===== config.mk =====
export PLATFORM = ihp-sg13g2
export DESIGN_NAME = mem_port_arbiter
export DESIGN_NICKNAME = d
export VERILOG_FILES = /design/src/rtl/mips_mem_pkg.sv /design/src/rtl/mem_wait_counter.sv /design/src/rtl/mem_port_arbiter.sv
export SDC_FILE = /design/constraint.sdc
export NUM_CORES = 1
export LEC_CHECK = 0
export BUFFER_PORTS_ARGS = -buffer_cell sg13g2_buf_2
export CORE_MARGIN = 18
export CORE_UTILIZATION = 53
export CTS_CLUSTER_DIAMETER = 50
export DETAILED_ROUTE_END_ITERATION = 8
export PLACE_DENSITY = 0.87
export SYNTH_ARGS = -nofsm -noshare
export SYNTH_HDL_FRONTEND = slang
export SYNTH_HIERARCHICAL = 1
export SYNTH_SLANG_ARGS = --single-unit
export TNS_END_PERCENT = 100

===== constraint.sdc =====
create_clock -name clk -period 5.76 [get_ports clk]
set_input_delay 1.152 -clock clk [delete_from_list [all_inputs] [get_ports clk]]
set_output_delay 1.152 -clock clk [all_outputs]
set_load 0.03 [all_outputs]

===== src/rtl/mips_mem_pkg.sv =====
// Shared types and constants for the unified memory port arbiter
// and the memory model that sits behind it.
package mips_mem_pkg;

  typedef enum logic [1:0] {
    IDLE,
    ACCESS,
    DONE
  } state_e;

  typedef enum logic {
    OWN_IF = 1'b0,
    OWN_DM = 1'b1
  } owner_e;

  localparam int DEF_LAT = 3;
  localparam int CNT_W   = 4;

endpackage


===== src/rtl/mem_wait_counter.sv =====
// Access-cycle counter: counts cycles of one memory access and
// flags the final cycle (count == LAT-1).
module mem_wait_counter
  import mips_mem_pkg::*;
#(
  parameter int LAT = DEF_LAT
) (
  input  logic             clk,
  input  logic             rst,
  input  logic             clr,
  input  logic             en,
  output logic [CNT_W-1:0] count,
  output logic             term
);

  logic [CNT_W-1:0] count_q;
  logic [CNT_W-1:0] count_d;

  always_comb begin
    count_d = count_q;
    if (clr) begin
      count_d = '0;
    end else if (en) begin
      count_d = count_q + CNT_W'(1);
    end
  end

  always_ff @(posedge clk or posedge rst) begin
    if (rst) begin
      count_q <= '0;
    end else begin
      count_q <= count_d;
    end
  end

  assign count = count_q;
  assign term  = (count_q == CNT_W'(LAT - 1));

endmodule


===== src/rtl/mem_port_arbiter.sv =====
// Round-robin arbiter sharing one single-port memory between
// instruction fetch (read-only) and the data memory stage.
module mem_port_arbiter
  import mips_mem_pkg::*;
#(
  parameter int ADDR_W = 32,
  parameter int DATA_W = 32,
  parameter int LAT    = DEF_LAT
) (
  input  logic              clk,
  input  logic              rst,
  input  logic              if_req,
  input  logic [ADDR_W-1:0] if_addr,
  output logic              if_ready,
  input  logic              dm_req,
  input  logic              dm_we,
  input  logic [ADDR_W-1:0] dm_addr,
  input  logic [DATA_W-1:0] dm_wdata,
  output logic              dm_ready,
  output logic [DATA_W-1:0] rdata,
  output logic              busy,
  output logic              mem_en,
  output logic              mem_we,
  output logic [ADDR_W-1:0] mem_addr,
  output logic [DATA_W-1:0] mem_wdata,
  input  logic [DATA_W-1:0] mem_rdata
);

  state_e            state_q, state_d;
  owner_e            owner_q, owner_d;
  owner_e            last_q, last_d;
  owner_e            grant;
  logic              we_q, we_d;
  logic [ADDR_W-1:0] addr_q, addr_d;
  logic [DATA_W-1:0] wdata_q, wdata_d;
  logic [DATA_W-1:0] rdata_q, rdata_d;
  logic              cnt_clr;
  logic              cnt_en;
  logic              cnt_term;
  logic [CNT_W-1:0]  cnt;

  mem_wait_counter #(
    .LAT (LAT)
  ) u_cnt (
    .clk   (clk),
    .rst   (rst),
    .clr   (cnt_clr),
    .en    (cnt_en),
    .count (cnt),
    .term  (cnt_term)
  );

  // On contention the owner that did not go last wins.
  always_comb begin
    grant = OWN_IF;
    if (if_req && dm_req) begin
      grant = (last_q == OWN_IF) ? OWN_DM : OWN_IF;
    end else if (dm_req) begin
      grant = OWN_DM;
    end
  end

  always_comb begin
    state_d = state_q;
    owner_d = owner_q;
    last_d  = last_q;
    we_d    = we_q;
    addr_d  = addr_q;
    wdata_d = wdata_q;
    rdata_d = rdata_q;
    cnt_clr = 1'b0;
    cnt_en  = 1'b0;
    unique case (state_q)
      IDLE: begin
        if (if_req || dm_req) begin
          owner_d = grant;
          last_d  = grant;
          if (grant == OWN_DM) begin
            we_d    = dm_we;
            addr_d  = dm_addr;
            wdata_d = dm_wdata;
          end else begin
            we_d    = 1'b0;
            addr_d  = if_addr;
            wdata_d = '0;
          end
          cnt_clr = 1'b1;
          state_d = ACCESS;
        end
      end
      ACCESS: begin
        cnt_en = 1'b1;
        if (cnt_term) begin
          if (!we_q) begin
            rdata_d = mem_rdata;
          end
          state_d = DONE;
        end
      end
      DONE: begin
        state_d = IDLE;
      end
      default: begin
        state_d = IDLE;
      end
    endcase
  end

  always_ff @(posedge clk or posedge rst) begin
    if (rst) begin
      state_q <= IDLE;
      owner_q <= OWN_IF;
      last_q  <= OWN_IF;
      we_q    <= 1'b0;
      addr_q  <= '0;
      wdata_q <= '0;
      rdata_q <= '0;
    end else begin
      state_q <= state_d;
      owner_q <= owner_d;
      last_q  <= last_d;
      we_q    <= we_d;
      addr_q  <= addr_d;
      wdata_q <= wdata_d;
      rdata_q <= rdata_d;
    end
  end

  assign busy      = (state_q != IDLE);
  assign mem_en    = (state_q == ACCESS);
  assign mem_we    = mem_en && we_q && cnt_term;
  assign if_ready  = (state_q == DONE) && (owner_q == OWN_IF);
  assign dm_ready  = (state_q == DONE) && (owner_q == OWN_DM);
  assign mem_addr  = addr_q;
  assign mem_wdata = wdata_q;
  assign rdata     = rdata_q;

endmodule


==> results.py, run 1 <==
metrics = {
    "run_status": {
        "outcome": "complete, but fails checks",
        "violations": "fanout limit",
    },
    "logic_synthesis": {
        "synth_compound_area_frac": 0.1833,
        "yosysWarnings": 4,
        "netlist-cell-type-count": 26,
        "synth_ff_type": "dfrbpq_1",
        "synth_comb_area_leader": "compound AO/OA/AOI/OAI gates",
        "ys_ff_latch": 104,
        "ys_seq_area_frac": 0.5681,
        "syn_avg_cell_area_sq_um": 18.68,
        "muxShareOfSynthArea": 0.06514,
        "synth-simple-area-share": 0.09448,
        "synth.net_count": 613,
        "syn_area_sq_um": 8969,
        "synthXorXnorAreaFrac": 0.006474,
        "syn_inst": 480,
    },
    "drt": {
        "wl_metal4_microns": 685,
        "wl_metal2_mm": 11.29,
        "firstDrtPassIters": 5,
        "drt_iter0_drc": 291,
        "routed_via_density": 6.020,
        "metal3_wirelength_mm": 10.36,
        "ant_nets": 0,
        "drc_errors": 0,
        "wl_mm": 22.33,
        "vias": 4629,
        "wl_per_cell_microns": 29.04,
    },
    "timing": {
        "hold_viol": 0,
        "finalMaxSlewViolations": 0,
        "skew_ps": 4.033,
        "setup_ws_ps": 3309,
        "min_period_ps": 2451,
        "drv_fanout": 1,
        "fin_tns_setup_ps": 0,
        "final-setup-viol-count": 0,
        "worst_slew_pin_slew_ps": 237.3,
        "fmax_mhz": 408.1,
        "final.period_utilization": 0.4255,
        "max_slew_margin": 0.9053,
        "rsz0062_at_grt": "false",
        "hold_slack_ps": 286.7,
    },
    "place": {
        "detailed_place_hpwl_mm": 18.41,
        "place_ws_ps": 3101,
        "gp_congestion": 0.6060,
        "dpl_cell_area_sq_um": 11150,
        "numPortBuffers": 233,
    },
    "clocking": {
        "h-tree-depth": 4,
        "postCtsSetupBuffers": 0,
        "root_buffer": "buf_4",
        "cts.sinks": 104,
        "worstSkewPairLatency_ps": 330,
        "cts_tree": "built",
        "numCtsBuffers": 17,
        "cts_buffer_depth": 2,
        "cts_hold_buf": 0,
        "clkTransAtPathRegs_ps": 40,
        "cts_resized": 0,
    },
    "worst_setup_path": {
        "endpoint": "mem_we",
        "crit_path_max_incr_delay_ps": 230,
        "critPathRequiredTime_ps": 4610,
        "end_kind": "output port",
        "reg2reg_to": "rdata[15]",
        "worst_setup_path_start_kind": "flop",
        "critPathArrivalTime_ps": 1300,
        "path_class": "reg2out",
        "reg2reg_slack_ps": 4080,
        "path_max_fanout": 3,
        "cp_cell_sequence": "inv_1, nor4_1, nand3b_1, nor2_1, buf_2",
        "startpoint": "u_cnt/count[1]",
        "worstReg2RegStart": "u_cnt/count[1]",
        "r2r_cells": 7,
        "cp_slowest_cell": "nor4_1",
    },
    "floorplanning": {
        "dieArea_sq_um": 27580,
        "die_h_microns": 166.1,
        "rows": 34,
        "io_pins": 234,
        "die_w_microns": 166.1,
        "nWellTaps": 0,
        "core_sq_um": 16660,
        "start_util": 0.5385,
    },
    "power_and_ir_drop": {
        "power.internal_mw": 2.035,
        "ir_worst_vdd_uv": 1834,
        "pwr_density_cell_nw_per_um2": 259.7,
        "p_comb_frac": 0.358,
        "p_seq_frac": 0.515,
        "power.switching_uw": 973.9,
        "power_frac_clock": 0.128,
        "p_leak_nw": 397.1,
        "switching_share": 0.3237,
    },
    "cells_and_area": {
        "final_nets": 896,
        "final_cell_area_sq_um": 11590,
        "area_growth_pct": 29.21,
        "diodes": 0,
        "drive_gt1_frac": 0.3316,
    },
    "flow_run": {
        "drv_cap": 0,
    },
    "worst_hold_path": {
        "min_path_cells": 2,
        "hold_class": "reg2reg",
    },
    "global_routing": {
        "grtUsageTotal": 0.1085,
        "grt_pass1_vias": 4877,
        "grt_max_degree": 17,
        "grt_pass1_wl_mm": 34.40,
        "grt_overflow_total": 0,
        "antenna_found_initial": 0,
    },
}
## critical path: cells and delay by family, from the launching register on
kind | cells | cell delay [ps]
flops | 1 | 200
buf+inv | 2 | 210
simple gates | 3 | 550
## cells by family after synthesis
group                     after synthesis
muxes                                  32
AOI/OAI and AO/OA                     162
xor gates and xnor gates                4
and+or+nand+nor                        87
DFF                                   104
buffers and inverters                  91
## cell type report
cell class / instances / area, sq um
fill: 775 / 5068
clock inverter: 8 / 43.55
timing repair buffer: 313 / 2694
sequential: 104 / 5095
multi-input combinational: 285 / 3133
clock buffer: 17 / 391.9
inverter: 42 / 230.4
## sequential cells by signal, indices dropped and copies added (netlist names)
register,count
last_q,1
mem_addr,32
mem_wdata,32
rdata,32
state_q,2
u_cnt/count,4
we_q,1
## worst min path at each step
stage                             from            to
after CTS                  mem_addr[4]   mem_addr[4]
after floorplan                   we_q          we_q
after global placement     mem_addr[1]   mem_addr[1]
after global routing      mem_addr[13]  mem_addr[13]
after detailed placement   mem_addr[2]   mem_addr[2]
final                      mem_addr[2]   mem_addr[2]
## through the flow
| stage | power, mW | instances | util |
|---|---|---|---|
| floorplan | 2.241 | 480 | - |
| global placement | 2.598 | 744 | 0.6696 |
| detailed placement | 2.631 | 744 | 0.6696 |
| CTS | 3.022 | 769 | 0.6958 |
| global route | 3.156 | 769 | 0.6958 |
| finish | 3.009 | 769 | 0.6958 |
## layout by cell type, fill, tap and decap left out
master / Yosys / layout
nor4_1: 1 / 1
xnor2_1: 2 / 2
nand2b_1: 2 / 2
dfrbpq_1: 104 / 104
mux2_2: 2 / 2
buf_8: 6 / 16
a221oi_1: 32 / 32
buf_1: 24 / 80
inv_2: 1 / 1
nand2_1: 2 / 2
nand4_1: 34 / 34
and2_1: 34 / 34
nor2_2: 2 / 2
nor3_1: 2 / 2
or2_1: 1 / 1
nor2b_1: 1 / 1
inv_1: 41 / 49
nand3_1: 2 / 2
buf_2: 15 / 233
mux2_1: 30 / 30
nor2_1: 5 / 5
buf_4: 4 / 1
nand3b_1: 1 / 1
xor2_1: 2 / 2
a21oi_1: 64 / 64
o21ai_1: 66 / 66
## cells in the mapped netlist (all sizes together) (2+ instances only)
cell / instances / area, sq um
o21ai: 66 / 598.8
a221oi: 32 / 464.5
nor3: 2 / 18.14
xnor2: 2 / 29.03
nand2b: 2 / 18.14
a21oi: 64 / 580.6
nand4: 34 / 370.1
buf: 49 / 509.8
dfrbpq: 104 / 5095
mux2: 32 / 584.2
nand3: 2 / 18.14
xor2: 2 / 29.03
inv: 42 / 230.4
nand2: 2 / 14.52
and2: 34 / 308.4
nor2: 7 / 58.06
## layer usage
metal / part of all wire / track usage
Metal5: 0 / 0
Metal3: 0.46 / 0.1721
Metal2: 0.51 / 0.2742
Metal4: 0.031 / 0
## power groups by stage
stage | Clock (mW) | Combinational (mW) | Sequential, mW
after CTS | 0.392 | 1.08 | 1.55
final | 0.384 | 1.08 | 1.55
after detailed placement | 0 | 1.07 | 1.56
after global placement | 0 | 1.05 | 1.55
after floorplan | 0 | 0.437 | 1.80
after global routing | 0.421 | 1.16 | 1.57
Note: power is estimated with default switching activity, not from simulation.
==> run 2, diff against run 1 <==
--- a/config.mk
+++ b/config.mk
@@ -5,12 +5,13 @@
 export SDC_FILE = /design/constraint.sdc
 export NUM_CORES = 1
 export LEC_CHECK = 0
+export ABC_AREA = 1
 export BUFFER_PORTS_ARGS = -buffer_cell sg13g2_buf_2
 export CORE_MARGIN = 18
-export CORE_UTILIZATION = 53
+export CORE_UTILIZATION = 45
 export CTS_CLUSTER_DIAMETER = 50
 export DETAILED_ROUTE_END_ITERATION = 8
-export PLACE_DENSITY = 0.87
+export PLACE_DENSITY = 0.77
 export SYNTH_ARGS = -nofsm -noshare
 export SYNTH_HDL_FRONTEND = slang
 export SYNTH_HIERARCHICAL = 1
==> constraint.sdc (replaced) <==
create_clock -name clk -period 2.1 [get_ports clk]
set_input_delay 0.42 -clock clk [delete_from_list [all_inputs] [get_ports clk]]
set_output_delay 0.42 -clock clk [all_outputs]
set_load 0.03 [all_outputs]
==> run 2 against run 1 <==
Net effect:
- the flow still finishes with violations (fanout limit)
- first-iteration DRC count shrank 41%
- worst hold slack worse by 0.62 ps
- critical path type unchanged
- largest cell class unchanged
- area after synthesis is 5.3% higher
- synthesized cell count is 24% higher
- design area is 4.4% higher
- sequential cell count unchanged
- critical endpoint unchanged
==> results.py, run 2 <==
metrics = {
    "timing": {
        "min_period_ps": 1573,
        "fmax_mhz": 635.7,
        "final-setup-viol-count": 0,
        "max_slew_margin": 0.8364,
        "final.period_utilization": 0.7491,
        "finalMaxSlewViolations": 0,
        "rsz0062_at_grt": "false",
        "drv_fanout": 1,
        "hold_slack_ps": 286.1,
        "worst_slew_pin_slew_ps": 410.2,
        "fin_tns_setup_ps": 0,
        "hold_viol": 0,
        "skew_ps": 2.405,
    },
    "floorplanning": {
        "die_w_microns": 180.9,
        "dieArea_sq_um": 32710,
        "rows": 38,
        "start_util": 0.4551,
        "core_sq_um": 20750,
        "io_pins": 234,
        "nWellTaps": 0,
        "die_h_microns": 180.9,
    },
    "logic_synthesis": {
        "netlist-cell-type-count": 20,
        "syn_avg_cell_area_sq_um": 15.82,
        "syn_area_sq_um": 9444,
        "syn_inst": 597,
        "synth.net_count": 730,
        "ys_ff_latch": 104,
        "yosysTopAreaCellShare": 0.5395,
        "synth_commonest_cells": "inv_1 (138), dfrbpq_1 (104), nand2_1 (98)",
        "yosysTopAreaCell": "dfrbpq_1",
        "ys_top_cells_by_area": "dfrbpq_1 (54%), inv_1 (8.0%), nand2_2 (8.0%)",
        "synth_ff_type": "dfrbpq_1",
        "ys_seq_area_frac": 0.5395,
        "synth.most_common_cell": "inv_1",
        "yosysWarnings": 4,
    },
    "worst_setup_path": {
        "end_kind": "output port",
        "cpLargestDelayFamily": "simple AND/OR/NAND/NOR gates",
        "critPathBufInv": 3,
        "worst_setup_path_start_kind": "flop",
        "critPathArrivalTime_ps": 1150,
        "critPathRequiredTime_ps": 1680,
        "crit_top_cell": "inv_1",
        "path_class": "reg2out",
        "path_max_fanout": 3,
        "crit_path_max_incr_delay_ps": 190,
        "cp_cell_sequence": "inv_1, nor4_1, inv_1, nor3_1, and2_1, buf_2",
        "cp_slowest_cell": "dfrbpq_1",
    },
    "clocking": {
        "root_buffer": "buf_8",
        "worstSkewPairLatency_ps": 290,
        "cts_hold_buf": 0,
        "cts_buffer_depth": 2,
        "postCtsSetupBuffers": 0,
        "h-tree-depth": 4,
        "numCtsBuffers": 17,
        "cts_resized": 0,
        "cts.sinks": 104,
        "cts_tree": "built",
        "clkTransAtPathRegs_ps": 30,
    },
    "power_and_ir_drop": {
        "p_leak_nw": 618.6,
        "pwr_density_cell_nw_per_um2": 758.8,
        "switching_share": 0.3201,
        "p_total_mw": 9.183,
        "p_seq_frac": 0.479,
        "power_frac_clock": 0.189,
        "p_comb_frac": 0.333,
        "power.switching_mw": 2.939,
        "power.internal_mw": 6.243,
        "ir_worst_vdd_uv": 11980,
    },
    "drt": {
        "wl_mm": 20.99,
        "vias": 4491,
        "wl_per_cell_microns": 23.69,
        "drc_errors": 0,
        "drt_iter0_drc": 172,
        "routed_via_density": 5.069,
        "ant_nets": 0,
        "firstDrtPassIters": 4,
    },
    "place": {
        "gp_congestion": 0.5799,
        "numPortBuffers": 233,
        "dpl_cell_area_sq_um": 11310,
        "detailed_place_hpwl_mm": 17.47,
    },
    "global_routing": {
        "antenna_found_initial": 0,
        "grtUsageTotal": 0.08482,
        "grt_pass1_wl_mm": 31.72,
        "grt_pass1_vias": 4673,
        "grt_overflow_total": 0,
        "grt_max_degree": 17,
    },
    "cells_and_area": {
        "final_nets": 1013,
        "layout_common_cells": "buf_2 (234), inv_1 (145), dfrbpq_1 (104), nand2_1 (98), nand2_2 (69)",
        "drive_gt1_frac": 0.3713,
        "final_cell_area_sq_um": 12100,
        "final_common_cell": "buf_2",
        "diodes": 0,
        "area_growth_pct": 28.15,
    },
    "run_status": {
        "violations": "fanout limit",
        "outcome": "complete, but fails checks",
    },
    "flow_run": {
        "drv_cap": 0,
    },
    "worst_hold_path": {
        "hold_class": "reg2reg",
    },
}
==> run 2: final cells by class <==
cell class              instances  area (sq um)
clock buffers                  17         749.3
clock inverters                 8         43.55
fillers                      1154          8651
inverters                     141         785.6
multi-input cells             319          2849
flip-flops and latches        104          5095
repair buffers                297          2580
==> run 2: kinds of logic (layout without fill, tap and decap cells) <==
family / Yosys count / in the layout / synth area share
and+or+nand+nor: 248 / 248 / 0.2330
buffers and inverters: 174 / 463 / 0.1589
DFF: 104 / 104 / 0.5395
AOI/OAI and AO/OA: 71 / 71 / 0.06859
==> run 2: routing by layer <==
layer | GRT usage | routed length (microns) | up-vias
Metal3 | 0.1379 | 9432 | 57
Metal5 | 0 | 0 | -
Metal1 | - | - | 2449
Metal4 | 0 | 355 | 0
Metal2 | 0.2097 | 11200 | 1985
==> run 2: path summary, 6_finish.rpt <==
kind	start	to	slack (ps)	cells after the start
worst max-delay path	u_cnt/count[1]	mem_we	530	6
worst min-delay path	rdata[17]	rdata[17]	290	2
worst max register to register	state_q[0]	mem_addr[28]	740	8
worst min register to register	rdata[17]	rdata[17]	290	2
max in group asynchronous	rst	rdata[13]	1180	4
min in group asynchronous	rst	mem_wdata[31]	390	2
==> run 2: worst register-to-register path: stages (launching register included) <==
cell	delay, ps
dfrbpq_1	210
nor2_2	90
inv_2	40
nor2_2	140
buf_1	200
buf_1	190
buf_1	200
nand3_1	110
nand2_1	50
==> run 2: stage by stage <==
step | utilization | setup WS, ps | instances
floorplan | - | 597.8 | 597
global placement | 0.5449 | 539.5 | 861
detailed placement | 0.5449 | 513.1 | 861
CTS | 0.5831 | 491.4 | 886
global route | 0.5831 | 400.9 | 886
finish | 0.5831 | 526.9 | 886
==> run 2: power groups by stage <==
| stage | logic [mW] | clock network (mW) | registers (mW) |
|---|---|---|---|
| after CTS | 3.09 | 1.77 | 4.41 |
| after detailed placement | 3.08 | 0 | 4.42 |
| after global placement | 3.02 | 0 | 4.41 |
| after floorplan | 1.46 | 0 | 5.17 |
| after global routing | 3.31 | 1.83 | 4.48 |
| final | 3.06 | 1.73 | 4.39 |
==> run 3, diff against run 2 <==
==> constraint.sdc (replaced) <==
create_clock -name clk -period 1.3 [get_ports clk]
set_input_delay 0.26 -clock clk [delete_from_list [all_inputs] [get_ports clk]]
set_output_delay 0.26 -clock clk [all_outputs]
set_load 0.03 [all_outputs]
==> run 3 against run 2 <==
Net effect:
- the flow still finishes with violations (fanout limit)
- combinational power up 66%
- largest power group unchanged
- clock skew increased by 13 ps
- global-route usage decreased by 0.19 points
- via count shrank 0.27%
- final cell count increased by 0.79%
- register-to-register slack lost 550 ps
- clock power is 61% higher
==> results.py, run 3 (same netlist as run 2, synthesis figures left out) <==
metrics = {
    "cells_and_area": {
        "final_nets": 1020,
        "final_common_cell": "buf_2",
        "area_growth_pct": 30.45,
        "final_util": 0.5936,
        "stdcell_count": 893,
        "layout_common_cells": "buf_2 (249), inv_1 (144), dfrbpq_1 (101), nand2_1 (98), nand2_2 (69)",
        "drive_gt1_frac": 0.4020,
        "diodes": 0,
    },
    "worst_setup_path": {
        "worstReg2RegStart": "u_cnt/count[0]",
        "crit_path_max_incr_delay_ps": 190,
        "worst_setup_path_start_kind": "flop",
        "critPathArrivalTime_ps": 990,
        "reg2reg_slack_ps": 190,
        "path_max_fanout": 3,
        "end_kind": "output port",
        "cpLargestDelayFamily": "simple AND/OR/NAND/NOR gates",
        "path_class": "reg2out",
        "r2r_cells": 6,
        "critPathBufInv": 2,
        "cp_slowest_cell": "dfrbpq_2",
        "cp_cell_sequence": "nor4_2, inv_1, nor3_2, and2_1, buf_8",
        "critPathRequiredTime_ps": 1040,
        "reg2reg_to": "rdata[9]",
    },
    "timing": {
        "final-setup-viol-count": 0,
        "skew_ps": 15.19,
        "min_period_ps": 1254,
        "setup_ws_ps": 46.12,
        "fmax_mhz": 797.5,
        "max_slew_margin": 0.9043,
        "drv_fanout": 1,
        "worst_slew_pin_slew_ps": 240.0,
        "finalMaxSlewViolations": 0,
        "rsz0062_at_grt": "true",
        "final.period_utilization": 0.9645,
        "fin_tns_setup_ps": 0,
        "hold_viol": 0,
    },
    "worst_hold_path": {
        "min_path_cells": 3,
        "whs_endpoint": "mem_wdata[27]",
        "hp-start": "dm_wdata[27]",
        "hold_class": "in2reg",
    },
    "floorplanning": {
        "die_w_microns": 180.9,
        "start_util": 0.4551,
        "rows": 38,
        "die_h_microns": 180.9,
        "dieArea_sq_um": 32710,
        "nWellTaps": 0,
        "io_pins": 234,
        "core_sq_um": 20750,
    },
    "drt": {
        "ant_nets": 0,
        "drt_iter0_drc": 179,
        "wl_mm": 20.53,
        "vias": 4479,
        "firstDrtPassIters": 6,
        "drc_errors": 0,
        "routed_via_density": 5.016,
        "wl_per_cell_microns": 22.99,
    },
    "clocking": {
        "numCtsBuffers": 17,
        "worstSkewPairLatency_ps": 300,
        "clkTransAtPathRegs_ps": 30,
        "cts.sinks": 104,
        "cts_tree": "built",
        "cts_hold_buf": 0,
        "cts_buffer_depth": 2,
        "root_buffer": "buf_8",
        "h-tree-depth": 4,
    },
    "place": {
        "numPortBuffers": 233,
        "place_ws_ps": 132.5,
        "gp_congestion": 0.5739,
        "detailed_place_hpwl_mm": 17.29,
        "place_inst": 866,
    },
    "power_and_ir_drop": {
        "switching_share": 0.3172,
        "p_comb_frac": 0.340,
        "pwr_density_cell_nw_per_um2": 1216,
        "p_seq_frac": 0.474,
        "ir_worst_vdd_uv": 30520,
        "power_frac_clock": 0.186,
        "power.switching_mw": 4.753,
        "power.internal_mw": 10.23,
        "p_leak_nw": 610.4,
    },
    "global_routing": {
        "grt_pass1_wl_mm": 31.12,
        "antenna_found_initial": 0,
        "grt_pass1_vias": 4579,
        "grtUsageTotal": 0.08289,
        "grt_overflow_total": 0,
        "grt_max_degree": 17,
    },
    "flow_run": {
        "drv_cap": 0,
    },
    "run_status": {
        "outcome": "complete, but fails checks",
        "violations": "fanout limit",
    },
}
run 3: cell type report:
class / instances / area, sq um
Fill cell: 1141 / 8433
Sequential cell: 104 / 5100
Clock buffer: 17 / 749.3
Timing Repair Buffer: 304 / 2769
Clock inverter: 8 / 43.55
Inverter: 141 / 791.1
Multi-Input combinational cell: 319 / 2867
run 3: what timing repair did:
item,in CTS,in global routing
setup buffers,1,1
endpoints found under the setup margin,1,2
gates resized for setup,5,3
gates cloned,0,0
pin swaps,1,1
run 3: layer usage:
layer,track usage,part of all wire,wire length [microns]
Metal2,0.2028,0.53,10980
Metal4,0.0004103,0.013,263
Metal5,0,0,0
Metal3,0.1360,0.45,9291
run 3: power groups by stage:
stage	Clock (mW)	Sequential (mW)	Combinational (mW)
global placement	0	7.12	5.03
floorplan	0	8.35	2.36
CTS	2.85	7.12	5.14
detailed placement	0	7.13	5.13
finish	2.78	7.11	5.09
global route	2.97	7.24	5.51
run 3: worst max-delay path by stage:
| stage | slack [ps] | end | cells past startpoint | from |
|---|---|---|---|---|
| 2_1_floorplan | 340 | mem_we | 5 | u_cnt/count[1] |
| 5_1_grt | -70 | mem_we | 5 | u_cnt/count[3] |
| 6_report | 50 | mem_we | 5 | u_cnt/count[0] |
| 4_1_cts | 10 | mem_we | 6 | u_cnt/count[1] |
| 3_5_place_dp | 130 | rdata[25] | 6 | u_cnt/count[1] |
| 3_3_place_gp | 180 | mem_addr[13] | 7 | dm_req |
run 3: worst register-to-register path, delay by kind of cell (launching register included):
| kind | cells | stage delay, ps |
|---|---|---|
| compound gates | 1 | 90 |
| flops | 1 | 190 |
| buf+inv | 3 | 360 |
| simple gates | 2 | 330 |
run 3: stage by stage:
stage	area, sq um	power [mW]	hold slack (ps)
final	12320	14.99	130.9
after global routing	12320	15.73	76.58
after CTS	12300	15.11	119.1
after detailed placement	11470	12.26	279.1
after global placement	11470	12.15	275.5
after floorplan	9449	10.71	276.2
